$ cat src/rtl/tappy_pkg.sv
`default_nettype none
// +--------------------------------------------------------------+
// | tappy_pkg : shared types and error codes for tappy_rx         |
// | Rev 1.0                                                       |
// +--------------------------------------------------------------+
package tappy_pkg;

    typedef enum logic [1:0] {
        IDLE = 2'd0,
        DATA = 2'd1,
        PRTY = 2'd2,
        STOP = 2'd3
    } state_t;

    typedef enum logic [1:0] {
        PAR_ODD  = 2'd0,
        PAR_EVEN = 2'd1,
        PAR_NONE = 2'd2
    } parity_t;

    localparam logic [2:0] ERR_START    = 3'd1;
    localparam logic [2:0] ERR_PARITY   = 3'd2;
    localparam logic [2:0] ERR_STOP     = 3'd3;
    localparam logic [2:0] ERR_TIMEOUT  = 3'd4;
    localparam logic [2:0] ERR_OVERFLOW = 3'd5;

endpackage
`default_nettype wire

$ cat src/rtl/tappy_filter.sv
`default_nettype none
// +--------------------------------------------------------------+
// | tappy_filter : 2-flop synchroniser plus FILT-sample filter    |
// | Rev 1.0                                                       |
// +--------------------------------------------------------------+
module tappy_filter #(
    parameter int FILT = 3
) (
    input  logic sysclk,
    input  logic reset,
    input  logic i_line,
    output logic o_line
);

    localparam int c_cw = (FILT > 1) ? $clog2(FILT) : 1;

    logic [1:0]      sync_q;
    logic [1:0]      sync_d;
    logic            filt_q;
    logic            filt_d;
    logic [c_cw-1:0] cnt_q;
    logic [c_cw-1:0] cnt_d;

    // cnt_q counts how many consecutive samples have already disagreed
    always_comb begin
        sync_d = {sync_q[0], i_line};
        filt_d = filt_q;
        cnt_d  = '0;
        if (sync_q[1] != filt_q) begin
            if (cnt_q == c_cw'(FILT - 1)) begin
                filt_d = sync_q[1];
            end else begin
                cnt_d = cnt_q + 1'b1;
            end
        end
    end

    always_ff @(posedge sysclk) begin
        if (reset) begin
            sync_q <= 2'b11;
            filt_q <= 1'b1;
            cnt_q  <= '0;
        end else begin
            sync_q <= sync_d;
            filt_q <= filt_d;
            cnt_q  <= cnt_d;
        end
    end

    assign o_line = filt_q;

endmodule
`default_nettype wire

$ cat src/rtl/tappy_rx.sv
`default_nettype none
// +--------------------------------------------------------------+
// | tappy_rx : PS/2-style serial receiver with error port & FIFO  |
// | Rev 1.0                                                       |
// +--------------------------------------------------------------+
module tappy_rx
    import tappy_pkg::*;
#(
    parameter int      WIDTH   = 8,
    parameter parity_t PARITY  = PAR_ODD,
    parameter int      FILT    = 3,
    parameter int      TIMEOUT = 2000,
    parameter int      DEPTH   = 4
) (
    input  logic             sysclk,
    input  logic             reset,
    input  logic             clk,
    input  logic             dat,
    output logic [WIDTH-1:0] word,
    output logic             valid,
    input  logic             ready,
    output logic             err,
    output logic [2:0]       err_code
);

    localparam int              c_aw    = $clog2(DEPTH);
    localparam int              c_bw    = $clog2(WIDTH);
    localparam int              c_ww    = $clog2(TIMEOUT + 1);
    localparam logic [c_aw:0]   c_depth = (c_aw + 1)'(DEPTH);

    logic w_clk_f;
    logic w_dat_f;
    logic w_edge;
    logic w_push;
    logic w_pop;
    logic w_full;

    tappy_filter #(.FILT(FILT)) u_clk_filt (
        .sysclk (sysclk),
        .reset  (reset),
        .i_line (clk),
        .o_line (w_clk_f)
    );

    tappy_filter #(.FILT(FILT)) u_dat_filt (
        .sysclk (sysclk),
        .reset  (reset),
        .i_line (dat),
        .o_line (w_dat_f)
    );

    state_t           state_q, state_d;
    logic             clk_prev_q;
    logic [c_bw-1:0]  bit_cnt_q, bit_cnt_d;
    logic [WIDTH-1:0] shift_q, shift_d;
    logic             acc_q, acc_d;
    logic             par_bad_q, par_bad_d;
    logic [c_ww-1:0]  wdog_q, wdog_d;
    logic             err_q, err_d;
    logic [2:0]       code_q, code_d;

    logic [WIDTH-1:0] mem_q [DEPTH];
    logic [WIDTH-1:0] mem_d [DEPTH];
    logic [c_aw-1:0]  wr_q, wr_d;
    logic [c_aw-1:0]  rd_q, rd_d;
    logic [c_aw:0]    cnt_q, cnt_d;

    assign w_edge = clk_prev_q && !w_clk_f;
    assign valid  = (cnt_q != '0);
    assign w_pop  = valid && ready;
    assign w_full = (cnt_q == c_depth);
    assign word   = valid ? mem_q[rd_q] : '0;
    assign err      = err_q;
    assign err_code = code_q;

    always_comb begin
        state_d   = state_q;
        bit_cnt_d = bit_cnt_q;
        shift_d   = shift_q;
        acc_d     = acc_q;
        par_bad_d = par_bad_q;
        wdog_d    = '0;
        err_d     = 1'b0;
        code_d    = code_q;
        w_push    = 1'b0;

        if (state_q != IDLE && !w_edge) begin
            wdog_d = wdog_q + 1'b1;
        end

        case (state_q)
            IDLE: begin
                if (w_edge) begin
                    if (!w_dat_f) begin
                        state_d   = DATA;
                        bit_cnt_d = '0;
                        acc_d     = 1'b0;
                        par_bad_d = 1'b0;
                    end else begin
                        err_d  = 1'b1;
                        code_d = ERR_START;
                    end
                end
            end
            DATA: begin
                if (w_edge) begin
                    shift_d   = {w_dat_f, shift_q[WIDTH-1:1]};
                    acc_d     = acc_q ^ w_dat_f;
                    bit_cnt_d = bit_cnt_q + 1'b1;
                    if (bit_cnt_q == c_bw'(WIDTH - 1)) begin
                        state_d = (PARITY == PAR_NONE) ? STOP : PRTY;
                    end
                end
            end
            PRTY: begin
                if (w_edge) begin
                    par_bad_d = (w_dat_f != ((PARITY == PAR_ODD) ? ~acc_q : acc_q));
                    state_d   = STOP;
                end
            end
            STOP: begin
                if (w_edge) begin
                    state_d = IDLE;
                    if (!w_dat_f) begin
                        err_d  = 1'b1;
                        code_d = ERR_STOP;
                    end else if (par_bad_q) begin
                        err_d  = 1'b1;
                        code_d = ERR_PARITY;
                    end else if (w_full && !w_pop) begin
                        err_d  = 1'b1;
                        code_d = ERR_OVERFLOW;
                    end else begin
                        w_push = 1'b1;
                    end
                end
            end
            default: state_d = IDLE;
        endcase

        // An edge in the same cycle always wins over the watchdog
        if (state_q != IDLE && !w_edge && wdog_q == c_ww'(TIMEOUT - 1)) begin
            state_d = IDLE;
            wdog_d  = '0;
            err_d   = 1'b1;
            code_d  = ERR_TIMEOUT;
        end
    end

    // A full FIFO may push and pop together: the write lands on the slot being read out
    always_comb begin
        mem_d = mem_q;
        wr_d  = wr_q;
        rd_d  = rd_q;
        cnt_d = cnt_q;
        if (w_push) begin
            mem_d[wr_q] = shift_q;
            wr_d        = wr_q + 1'b1;
        end
        if (w_pop) begin
            rd_d = rd_q + 1'b1;
        end
        case ({w_push, w_pop})
            2'b10:   cnt_d = cnt_q + 1'b1;
            2'b01:   cnt_d = cnt_q - 1'b1;
            default: cnt_d = cnt_q;
        endcase
    end

    always_ff @(posedge sysclk) begin
        if (reset) begin
            state_q    <= IDLE;
            clk_prev_q <= 1'b1;
            bit_cnt_q  <= '0;
            shift_q    <= '0;
            acc_q      <= 1'b0;
            par_bad_q  <= 1'b0;
            wdog_q     <= '0;
            err_q      <= 1'b0;
            code_q     <= 3'd0;
            wr_q       <= '0;
            rd_q       <= '0;
            cnt_q      <= '0;
        end else begin
            state_q    <= state_d;
            clk_prev_q <= w_clk_f;
            bit_cnt_q  <= bit_cnt_d;
            shift_q    <= shift_d;
            acc_q      <= acc_d;
            par_bad_q  <= par_bad_d;
            wdog_q     <= wdog_d;
            err_q      <= err_d;
            code_q     <= code_d;
            wr_q       <= wr_d;
            rd_q       <= rd_d;
            cnt_q      <= cnt_d;
        end
    end

    always_ff @(posedge sysclk) begin
        mem_q <= mem_d;
    end

endmodule
`default_nettype wire

$ cat config.mk
export PLATFORM = asap7
export DESIGN_NAME = tappy_rx
export DESIGN_NICKNAME = d
export VERILOG_FILES = /design/src/rtl/tappy_pkg.sv /design/src/rtl/tappy_filter.sv /design/src/rtl/tappy_rx.sv
export SDC_FILE = /design/constraint.sdc
export NUM_CORES = 1
export LEC_CHECK = 0
export ABC_AREA = 1
export BUFFER_PORTS_ARGS = -buffer_cell BUFx2_ASAP7_75t_R
export CAP_MARGIN = 20
export CORE_AREA = 0.5 0.5 10.1 10.3
export CORNER = TC
export DETAILED_ROUTE_END_ITERATION = 12
export DIE_AREA = 0 0 10.6 10.8
export GPL_ROUTABILITY_DRIVEN = 0
export HOLD_SLACK_MARGIN = 15.0
export PLACE_DENSITY = 0.79
export SETUP_SLACK_MARGIN = 2.0
export SYNTH_ARGS = -nofsm -noshare
export SYNTH_HDL_FRONTEND = slang
export SYNTH_SLANG_ARGS = --single-unit
$ cat constraint.sdc
# times in ps, capacitances in fF
create_clock -name sysclk -period 350 [get_ports sysclk]
set_input_delay 105 -clock sysclk [delete_from_list [all_inputs] [get_ports sysclk]]
set_output_delay 105 -clock sysclk [all_outputs]
set_load 3 [all_outputs]
# [After elaboration in Yosys (flattened, before gate mapping)]
# Index checks and enable logic that the tools add are counted.
[totals] register_bits=80 inputBits=5 word_cells=141
[op_classes] addsub=8 magnitude_cmp=3 n_eq_ne=25 mux=46 bitwise_logic=7 n_reduce_logical=29
[ops] op="$bwmux W32" n=1
[ops] op="$mux W8" n=4
[ops] op="$mux W3" n=10
[ops] op="$pmux W3 S2" n=3
[ops] op="$bmux W8 S2" n=1
[ops] op="$demux W8 S2" n=1
[ops] op="$mux W1" n=16
[ops] op="$mux W2" n=6
[ops] op="$ne A2 B2 Y1 const B" n=6
[ops] op="$add A11 B1 Y11 const B" n=1
[ops] op="$eq A11 B11 Y1 const B" n=1
[ops] op="$eq A2 B2 Y1 const B" n=5
[ops] op="$reduce_and A5 Y1" n=2
[ops] op="$reduce_bool A2 Y1" n=5
[ops] op="$reduce_or A3 Y1" n=3
[ops] op="$add A2 B1 Y2 const B" n=4
[ops] op="$pmux W2 S4" n=1
[ops] op="$reduce_and A4 Y1" n=2
[ops] op="$add A3 B1 Y3 const B" n=2
[ops] op="$eq A3 B3 Y1 const B" n=2
[ops] op="$ge A3 B3 Y1 const B" n=2
[ops] op="$logic_and A1 B1 Y1" n=6
[ops] op="$ne A3 B3 Y1 const B" n=2
[ops] op="$not A2 Y3" n=2
[ops] op="17 further kinds" n=30

# [Logic depth before layout (Yosys ltp)]
# Gate-level depths: netlist of run 1.
[logic_depth] word_depth=11 mapped_depth=9

# [Modules after synthesis]
# Synthesis of run 1 repeated with hierarchy kept, for this count alone.
[unflattened] cells_unflattened=414 hier_area_um2=54.748
[modules_own_cells] module="tappy_rx" n_inst=1 cells_per_inst=372 area_per_inst_um2=48.712 seq_area_each_um2=20.412
[modules_own_cells] module="tappy_filter" n_inst=2 cells_per_inst=21 area_per_inst_um2=3.018 seq_area_each_um2=1.458

# [Worst setup path after synthesis of run 1]
# Ideal clock, no wire load.
[synth_timing] path_type="register -> output" start="register rd_q[1]" end="output word[6]" t_arrival_ps=202.7 slack_ps=42.3 stages_incl_launch_ff=7 cell_sequence="DFFHQNx1 > BUFx2 > INVx1 > BUFx2 > AO21x1 > AO21x1 > AOI21x1"
[synth_via] elab_chain_cells=5
[synth_lines] element="start: declaration" line="tappy_rx.sv:65" text="logic [c_aw-1:0] rd_q, rd_d;"
[synth_lines] element="start signal: assignment" line="tappy_rx.sv:195" text="rd_q <= rd_d;"
[synth_lines] element="$not A2 Y3 (implied by the code)" line="tappy_rx.sv:72" text="assign word = valid ? mem_q[rd_q] : '0;"
[synth_lines] element="$bmux W8 S2" line="tappy_rx.sv:72"
[synth_lines] element="$mux W8 (implied by the code) (2 in a row)" line="tappy_rx.sv:72"
[synth_lines] element="$mux W8" line="tappy_rx.sv:72"
[synth_lines] element="end: declaration" line="tappy_rx.sv:19" text="output logic [WIDTH-1:0] word,"
# Every way passes these cells. The select of a mux whose other input is x is not followed.

# [Final worst setup path of run 1]
[layout_timing] start="register cnt_q[0]" end="output word[1]"
[layout_via] elab_chain_cells=2
[layout_lines] element="start: declaration" line="tappy_rx.sv:66" text="logic [c_aw:0] cnt_q, cnt_d;"
[layout_lines] element="start signal: assignment" line="tappy_rx.sv:196" text="cnt_q <= cnt_d;"
[layout_lines] element="$reduce_bool A3 Y1" line="tappy_rx.sv:69" text="assign valid = (cnt_q != '0);"
[layout_lines] element="$mux W8" line="tappy_rx.sv:72"
# Every way passes these cells.

==> qor.csv, run 1 <==
stage;metric;value;unit
outcome;outcome;complete, but fails checks;
outcome;failing checks;setup timing;
critical_path;CP Capture Point;word[1];
die;die height;10.80;µm
cts;Root Driver;BUFx2;
critical_path;r2r startpoint;cnt_q[0];
cells_and_area;Layout area overhead;8.919;%
power;Pleak;56.21;nW
power;Clock power frac;0.239;
power;internal power;0.0005246;W
power;Tot Pwr;0.0007997;W
power;sw frac;0.3439;
sta;final hold vios;0;
die;die width;10.60;µm
global_routing;vias in the first global route;3106;
synthesis;synthesis-stage register bit count;80;
power;reported net switching power;0.0002750;W
sta;count of final setup violators;8;
detailed_routing;Initial DRC Count;72;
critical_path;CP Max Fanout;5;
critical_path;CP Class;reg2out;
detailed_routing;vias per cell;6.387;
detailed_routing;Routed WL;810;µm
critical_path;startpoint types;flip-flop;
critical_path;Setup crit end kind;primary output;
cts;CTS tree;built;
run;MaxCap Viol Count;0;
global_routing;first-pass GRT wire length;1382;µm
cts;clock transition at the registers of the reported paths;41;ps
cts;Clock Latency Late Sink;67;ps
placed_design;DP Wirelength;557;µm
critical_path;Arrival @ worst endpoint;255;ps
cells_and_area;fillers;473;
sta;final setup margin;-9.924;ps
cts;clk sinks;80;
cts;Inserted Clock Buffers;9;
sta;normalized max-slew margin;0.7433;
sta;Tcrit/Tclk final;1.028;
global_routing;global route overflow;0;
synthesis;Yosys cell types;31;
die;Initial Utilization;0.5841;
power;Logic pwr share;0.397;
worst_hold_path;type of the most critical hold path;reg2reg;
detailed_routing;routed len/inst;1.601;µm
cts;CTS hold repair buffers;0;
sta;Worst Max-Slew Pin Slew;82.13;ps
die;# IOs;18;
sta;Max Freq;2.778;GHz
synthesis;Mapped Cells;401;
synthesis;Synth top cells by count;80 x DFFHQNx1, 63 x AO21x1, 60 x NOR2x1;
synthesis;Synth Net Count;406;
synthesis;most common cell in the synthesized netlist;DFFHQNx1;
synthesis;Avg Inst Size Synth;0.1353;µm²
cts;Clock Path Buffers;2;
global_routing;largest net degree at the start of global routing;24;
power;VDD IR max;5169;µV
global_routing;all-layer global routing usage;0.09680;
power;pwr dens;13530;mW/mm²
sta;RSZ-0062 raised after global routing;yes;
sta;fin crit period;359.9;ps
detailed_routing;post-route ant nets;0;
critical_path;FF-to-FF path depth;8;
synthesis;top cell type's share of synthesized area;0.4299;
synthesis;Synth async-reset ratio;0;
cells_and_area;share of cells above drive strength 1;0.2811;
detailed_routing;Vias;3232;
detailed_routing;DRC;0;
die;core area;92.90;µm²
sta;Worst Clk Skew;7.138;ps
synthesis;area leader, netlist;DFFHQNx1;
critical_path;R2R setup slack;60;ps
die;die area;114.5;µm²
detailed_routing;DR pass1 iterations;3;
synthesis;top_reg_cell synth;DFFHQNx1;
critical_path;Critical path origin;cnt_q[0];
synthesis;Mapped Area;54.27;µm²
cells_and_area;Util after Layout;0.6362;
sta;final hold slack;38.15;ps
cells_and_area;nets@finish;434;
synthesis;register area share after synthesis;0.4299;
cells_and_area;# diodes;0;
critical_path;reg-to-reg critical path endpoint;cnt_q[0];
synthesis;YS warnings;1;
critical_path;CP required;245;ps
sta;Max Slew Vio Count;0;
synthesis;ranking of synthesized cells by area;DFFHQNx1 43%, AO21x1 10%, NOR2x1 9.7%;
die;Rows;36;
cts;H-tree depth;3;
placed_design;# port buffers;17;
power;Seq pwr share;0.364;
## cell usage in the layout, fill, tap and decap left out, drive strengths merged
cell type  instances
OA211              1
AOI21             18
NOR3               4
NOR2              65
INV               44
DFFHQN            80
XNOR2              6
AND3              11
OR2                3
NAND2             19
AND4               2
OA21              28
AND2               8
OAI21              7
OR3                6
XOR2               6
NAND3              4
BUF               47
AO22               1
AOI211             3
OR4                1
AO21              70
## per-stage QoR
| stage | cell area [µm²] | setup WS [ps] | TNS (ps) | instances |
|---|---|---|---|---|
| 6_report | 59.11 | -9.924 | -61.09 | 506 |
| 5_1_grt | 59.11 | -22.22 | -164.6 | 506 |
| 4_1_cts | 58.95 | -9.564 | -61.66 | 505 |
| 3_5_place_dp | 55.87 | 35.83 | 0 | 481 |
| 3_3_place_gp | 55.87 | 39.18 | 0 | 481 |
| 2_1_floorplan | 54.27 | 42.34 | 0 | 401 |
## kinds of logic (layout without fill, tap and decap cells)
family,after synthesis,count (layout),share of synthesized area
AO/OA/AOI/OAI,128,128,0.2354
XOR/XNOR,12,12,0.03573
buffers and inverters,59,91,0.07953
flip-flops,80,80,0.4299
AND/OR/NAND/NOR,122,123,0.2195
## worst max-delay path, stage by stage, from the launching register on
cell	delay [ps]
DFFHQNx1	76
NAND2x2	34
NOR2x2	29
AOI21x1	21
BUFx3	24
## final cells by class
| class | count | area [µm²] | share of cell area |
|---|---|---|---|
| Multi-Input combinational cell | 263 | 26.77 | 0.4529 |
| Sequential cell | 80 | 23.33 | 0.3947 |
| Timing Repair Buffer | 33 | 3.003 | 0.05081 |
| Tap cell | 72 | 2.100 | 0.03552 |
| Inverter | 42 | 1.939 | 0.03281 |
| Clock buffer | 14 | 1.823 | 0.03083 |
| Clock inverter | 2 | 0.1458 | 0.002467 |
## repair_timing
item / 4_1_cts / 5_1_grt
pin swaps: 4 / 1
resized for setup: 16 / 2
setup buffers: 7 / 1
gates cloned: 1 / 0
setup endpoints to repair: 9 / 9
## worst min path at each step
stage,to,depth (start not counted),slack [ps],start
4_1_cts,u_dat_filt.sync_q[1],1,40,u_dat_filt.sync_q[0]
5_1_grt,u_dat_filt.sync_q[1],1,40,u_dat_filt.sync_q[0]
3_5_place_dp,u_clk_filt.sync_q[1],1,46,u_clk_filt.sync_q[0]
6_report,u_dat_filt.sync_q[1],1,38,u_dat_filt.sync_q[0]
3_3_place_gp,u_clk_filt.sync_q[1],1,46,u_clk_filt.sync_q[0]
2_1_floorplan,u_clk_filt.sync_q[1],1,46,u_clk_filt.sync_q[0]
## layer usage
layer	vias up	GRT usage	share of wire	wire (µm)
M1	1364	-	-	-
M2	1731	0.2314	0.42	339
M3	119	0.1898	0.49	393
M4	18	0.02571	0.075	61
M5	0	0.02712	0.019	15
M6	0	0	0	0
M7	-	0	0	0
## state kept, by name (all words and copies together) (netlist names), 3 cells and up
name       cells
bit_cnt_q      3
cnt_q          3
err_code       3
mem_q         32
shift_q        8
wdog_q        11
## power groups by stage
stage / combinational [W] / clock [W] / sequential (W)
global placement: 0.000267 / 0 / 0.000304
CTS: 0.000310 / 0.000192 / 0.000291
finish: 0.000317 / 0.000191 / 0.000291
detailed placement: 0.000270 / 0 / 0.000304
global route: 0.000331 / 0.000200 / 0.000292
floorplan: 0.000209 / 0 / 0.000303
Note: power is estimated with default switching activity, not from simulation.
==> run 2, diff against run 1 <==
--- a/config.mk
+++ b/config.mk
@@ -19,3 +19,4 @@
 export SYNTH_ARGS = -nofsm -noshare
 export SYNTH_HDL_FRONTEND = slang
 export SYNTH_SLANG_ARGS = --single-unit
+export TNS_END_PERCENT = 20
==> run 2 against run 1 <==
Total power decreased by 1.7%. The run still ends with setup timing unresolved. Sequential power about the same. Largest cell class unchanged. Hold slack got worse by 0.20 ps. Final area decreased by 0.35%. Sequential cell count unchanged. Setup slack improved by 2.9 ps. Clock-buffer cell count unchanged.
==> qor.csv, run 2 (synthesized netlist as in run 1, its figures left out) <==
stage;metric;value;unit
cells_and_area;Largest register FFs;32;
power;Pleak;55.81;nW
detailed_routing;DRC;0;
power;Tot Pwr;0.0007861;W
cts;Root Driver;BUFx2;
critical_path;CP required;245;ps
critical_path;FF-to-FF path depth;7;
global_routing;global route overflow;0;
cells_and_area;final instance area;58.90;µm²
detailed_routing;Initial DRC Count;53;
critical_path;CP Max Fanout;5;
critical_path;Critical path origin;cnt_q[0];
cells_and_area;most frequent cells in the layout;80 x DFFHQNx1, 63 x AO21x1, 60 x NOR2x1;
sta;final hold vios;0;
cts;clk sinks;80;
critical_path;Worst path max stage delay;76;ps
die;Rows;36;
global_routing;largest net degree at the start of global routing;24;
sta;Worst Clk Skew;6.842;ps
detailed_routing;routed len/inst;1.596;µm
worst_hold_path;hold path cells;1;
cells_and_area;most common cell after layout, fill and taps aside;DFFHQNx1;
cells_and_area;Util after Layout;0.6340;
critical_path;Crit path depth;4;
worst_hold_path;type of the most critical hold path;reg2reg;
outcome;failing checks;setup timing;
detailed_routing;DR pass1 iterations;2;
sta;total negative slack;-48.74;ps
critical_path;reg-to-reg critical path endpoint;cnt_q[0];
critical_path;CP Class;reg2out;
sta;final hold slack;37.95;ps
global_routing;first-pass GRT wire length;1378;µm
detailed_routing;Routed WL;806;µm
power;VDD IR max;5134;µV
cts;clock transition at the registers of the reported paths;40;ps
sta;Worst Max-Slew Pin Slew;82.70;ps
cells_and_area;Most flops, register;mem_q;
sta;fin crit period;357.1;ps
die;# IOs;18;
critical_path;startpoint types;flip-flop;
detailed_routing;vias per cell;6.424;
run;MaxCap Viol Count;0;
placed_design;DP Wirelength;557;µm
sta;Max Slew Vio Count;0;
critical_path;cell breakdown of the critical path;NAND2x2, NOR2x2, AOI21x1, BUFx3;
die;die area;114.5;µm²
sta;normalized max-slew margin;0.7416;
cts;Clock Path Buffers;2;
placed_design;placed cell areas;55.87;µm²
global_routing;all-layer global routing usage;0.09648;
critical_path;CP Capture Point;word[4];
cts;Clock Latency Late Sink;67;ps
power;pwr dens;13350;mW/mm²
detailed_routing;post-route ant nets;0;
critical_path;CP delay by family, top;flip-flops;
outcome;outcome;complete, but fails checks;
placed_design;# port buffers;17;
sta;final setup margin;-7.054;ps
critical_path;CP max-delay cell;DFFHQNx1;
die;Initial Utilization;0.5841;
sta;Tcrit/Tclk final;1.020;
cells_and_area;# diodes;0;
cells_and_area;top flop regs;mem_q (32), wdog_q (11), shift_q (8);
cts;CTS tree;built;
cts;Inserted Clock Buffers;9;
cells_and_area;nets@finish;433;
cts;CTS hold repair buffers;0;
critical_path;R2R setup slack;64;ps
cts;H-tree depth;3;
die;die height;10.80;µm
sta;RSZ-0062 raised after global routing;yes;
sta;Max Freq;2.801;GHz
critical_path;Setup crit end kind;primary output;
critical_path;Arrival @ worst endpoint;252;ps
detailed_routing;Vias;3244;
cells_and_area;share of cells above drive strength 1;0.2794;
cells_and_area;Layout area overhead;8.543;%
critical_path;critical path buffer and inverter count;1;
global_routing;vias in the first global route;3109;
sta;count of final setup violators;8;
die;die width;10.60;µm
critical_path;r2r startpoint;u_dat_filt.o_line;
die;core area;92.90;µm²
run 2: cell count changes in the layout (fill, tap and decap cells not counted), sizes merged:
| cell | change |
|---|---|
| BUF | -1 |
run 2: worst reg2reg max path, delay by kind of cell (launching register included):
kind	cells	stage delay (ps)
XOR/XNOR	2	67
AND/OR/NAND/NOR	4	87
flip-flops	1	81
buffers and inverters	1	38
run 2: worst min path at each step:
stage / start / endpoint / slack [ps]
final: u_dat_filt.sync_q[0] / u_dat_filt.sync_q[1] / 38
after global routing: u_dat_filt.sync_q[0] / u_dat_filt.sync_q[1] / 40
after CTS: u_dat_filt.sync_q[0] / u_dat_filt.sync_q[1] / 40
after detailed placement: u_clk_filt.sync_q[0] / u_clk_filt.sync_q[1] / 46
after global placement: u_clk_filt.sync_q[0] / u_clk_filt.sync_q[1] / 46
after floorplan: u_clk_filt.sync_q[0] / u_clk_filt.sync_q[1] / 46
run 2: area by class of cell:
type / count / area, µm²
timing repair buffer: 32 / 2.799
fill: 475 / 34.00
sequential: 80 / 23.33
clock buffer: 14 / 1.823
multi-input combinational: 263 / 26.77
inverter: 42 / 1.939
tap: 72 / 2.100
clock inverter: 2 / 0.1458
run 2: timing repair:
action,4_1_cts,5_1_grt
gates resized for setup,15,1
pin swaps,1,1
setup buffers,6,1
gates cloned,1,0
endpoints found under the setup margin,9,9
run 2: through the flow:
step,setup slack (ps),std cells
4_1_cts,-9.564,504
3_5_place_dp,35.83,481
6_report,-7.054,505
2_1_floorplan,42.34,401
3_3_place_gp,39.18,481
5_1_grt,-18.30,505
run 2: report_power, final:
group / internal [W] / switching, W
combinational: 0.000134 / 0.000170
clock: 0.0000972 / 0.0000935
sequential: 0.000282 / 0.00000900
run 2: routing by layer:
metal,vias up,part of all wire,global-route usage,wire length [µm]
M1,1362,-,-,-
M2,1741,0.42,0.2297,340
M3,124,0.48,0.1898,389
M4,17,0.077,0.02571,62
M5,0,0.019,0.02712,15
M6,0,0,0,0
M7,-,0,0,0
==> run 3, diff against run 2 <==
--- a/config.mk
+++ b/config.mk
@@ -14,7 +14,7 @@
 export DIE_AREA = 0 0 10.6 10.8
 export GPL_ROUTABILITY_DRIVEN = 0
 export HOLD_SLACK_MARGIN = 15.0
-export PLACE_DENSITY = 0.79
+export PLACE_DENSITY = 0.88
 export SETUP_SLACK_MARGIN = 2.0
 export SYNTH_ARGS = -nofsm -noshare
 export SYNTH_HDL_FRONTEND = slang
==> run 3 against run 2 <==
The flow still finishes with violations (setup timing). Clock-buffer cell count up 2. Non-clock buffer count down 4. Sequential power about the same. First-iteration DRC count up 5.7%. Largest cell class unchanged.
==> qor.csv, run 3 (synthesized netlist as in run 1, its figures left out) <==
stage;metric;value;unit
cells_and_area;nets@finish;429;
detailed_routing;Routed WL;794;µm
die;core area;92.90;µm²
detailed_routing;M4 wire length;59;µm
cells_and_area;most frequent cells in the layout;80 x DFFHQNx1, 63 x AO21x1, 60 x NOR2x1;
sta;fin crit period;359.0;ps
sta;count of final setup violators;8;
die;die area;114.5;µm²
sta;Worst Max-Slew Pin Slew;75.67;ps
detailed_routing;Initial DRC Count;56;
placed_design;Post-Place Setup Slack;31.38;ps
power;pwr dens;13870;mW/mm²
sta;final hold slack;45.56;ps
power;sw frac;0.3294;
power;Pleak;55.69;nW
sta;Tcrit/Tclk final;1.026;
cells_and_area;Largest register FFs;32;
cells_and_area;fin cells;501;
detailed_routing;DRC;0;
die;die width;10.60;µm
cells_and_area;share of cells above drive strength 1;0.2727;
die;Rows;36;
die;Initial Utilization;0.5841;
cts;Clock Path Buffers;2;
critical_path;startpoint types;flip-flop;
critical_path;R2R setup slack;60;ps
detailed_routing;DR pass1 iterations;2;
cells_and_area;Most flops, register;mem_q;
power;Logic pwr share;0.364;
cells_and_area;Layout area overhead;8.705;%
sta;normalized max-slew margin;0.7635;
die;die height;10.80;µm
power;VDD IR max;5329;µV
cells_and_area;top flop regs;mem_q (32), wdog_q (11), shift_q (8);
detailed_routing;post-route ant nets;0;
cells_and_area;Util after Layout;0.6350;
worst_hold_path;type of the most critical hold path;reg2reg;
critical_path;CP Class;reg2out;
placed_design;# port buffers;17;
power;Tot Pwr;0.0008180;W
global_routing;global route overflow;0;
cts;Root Driver;BUFx2;
critical_path;CP max-delay cell;DFFHQNx1;
critical_path;Worst path max stage delay;70;ps
detailed_routing;M3 Wirelength;389;µm
critical_path;cell breakdown of the critical path;BUFx6f, AO21x1, AO21x1, AOI21x1, BUFx3;
cells_and_area;fillers;441;
die;# IOs;18;
sta;final hold vios;0;
global_routing;all-layer global routing usage;0.09293;
cts;clock transition at the registers of the reported paths;40;ps
global_routing;vias in the first global route;3135;
detailed_routing;routed len/inst;1.585;µm
placed_design;dpl cells;481;
detailed_routing;M2 wire length;332;µm
sta;RSZ-0062 raised after global routing;yes;
cts;H-tree depth;3;
power;reported net switching power;0.0002694;W
critical_path;crit-path most repeated cell;AO21x1;
critical_path;Setup crit end kind;primary output;
placed_design;DP Wirelength;552.4;µm
run;MaxCap Viol Count;0;
cts;Clock Latency Late Sink;66;ps
outcome;outcome;complete, but fails checks;
cts;clk sinks;80;
power;Clock power frac;0.280;
cts;CTS hold repair buffers;0;
sta;Max Slew Vio Count;0;
sta;Max Freq;2.785;GHz
power;Seq pwr share;0.356;
detailed_routing;Vias;3258;
critical_path;Arrival @ worst endpoint;254;ps
critical_path;CP required;245;ps
cts;Inserted Clock Buffers;9;
detailed_routing;vias per cell;6.503;
critical_path;CP Max Fanout;14;
global_routing;largest net degree at the start of global routing;24;
power;internal power;0.0005485;W
sta;final setup margin;-9.036;ps
cts;CTS tree;built;
cells_and_area;most common cell after layout, fill and taps aside;DFFHQNx1;
sta;Worst Clk Skew;6.080;ps
outcome;failing checks;setup timing;
global_routing;first-pass GRT wire length;1349;µm
cells_and_area;# diodes;0;
-- run 3: cell count changes in the layout (fill, tap and decap cells not counted), sizes merged --
cell / before / now
BUF: 46 / 44
INV: 44 / 42
-- run 3: area by class of cell --
type / instances / area [µm²] / area share
clock buffers: 16 / 2.464 / 0.04177
inverters: 42 / 1.939 / 0.03287
multi-input cells: 263 / 26.77 / 0.4538
flip-flops and latches: 80 / 23.33 / 0.3955
well taps: 72 / 2.100 / 0.03559
repair buffers: 28 / 2.391 / 0.04053
-- run 3: critical path: cells and delay by family (launching register included) --
kind                   cells  cell delay (ps)
AOI/OAI and AO/OA          3               60
DFF                        1               70
buffers and inverters      2               55
-- run 3: path summary, 6_finish.rpt --
path | from | to | cells past startpoint
worst max-delay path | rd_q[1] | word[4] | 5
worst min-delay path | u_clk_filt.sync_q[0] | u_clk_filt.sync_q[1] | 1
worst max register to register | u_dat_filt.o_line | cnt_q[0] | 7
worst min register to register | u_clk_filt.sync_q[0] | u_clk_filt.sync_q[1] | 1
-- run 3: what timing repair did --
item                       CTS  global route
setup endpoints to repair    9             9
setup buffers                2             1
pin swaps                    7             2
gates cloned                 1             0
gates resized for setup     15             1
-- run 3: metal layers --
layer,global-route usage,share of wire,up-vias
M7,0,0,-
M2,0.2166,0.42,1754
M4,0.02607,0.074,16
M5,0.02298,0.015,0
M1,-,-,1354
M6,0,0,0
M3,0.1878,0.49,134
-- run 3: power by group through the flow --
stage                     Sequential, W  Clock (W)  Combinational (W)
after detailed placement       0.000304          0           0.000271
after global routing           0.000292   0.000237           0.000312
after global placement         0.000304          0           0.000267
final                          0.000291   0.000229           0.000298
after CTS                      0.000291   0.000230           0.000300
after floorplan                0.000303          0           0.000209
-- run 3: through the flow --
step | setup TNS, ps | instance area, µm²
global placement | 0 | 55.87
detailed placement | 0 | 55.87
finish | -58.41 | 58.99
floorplan | 0 | 54.27
CTS | -71.60 | 58.89
global route | -161.3 | 58.99
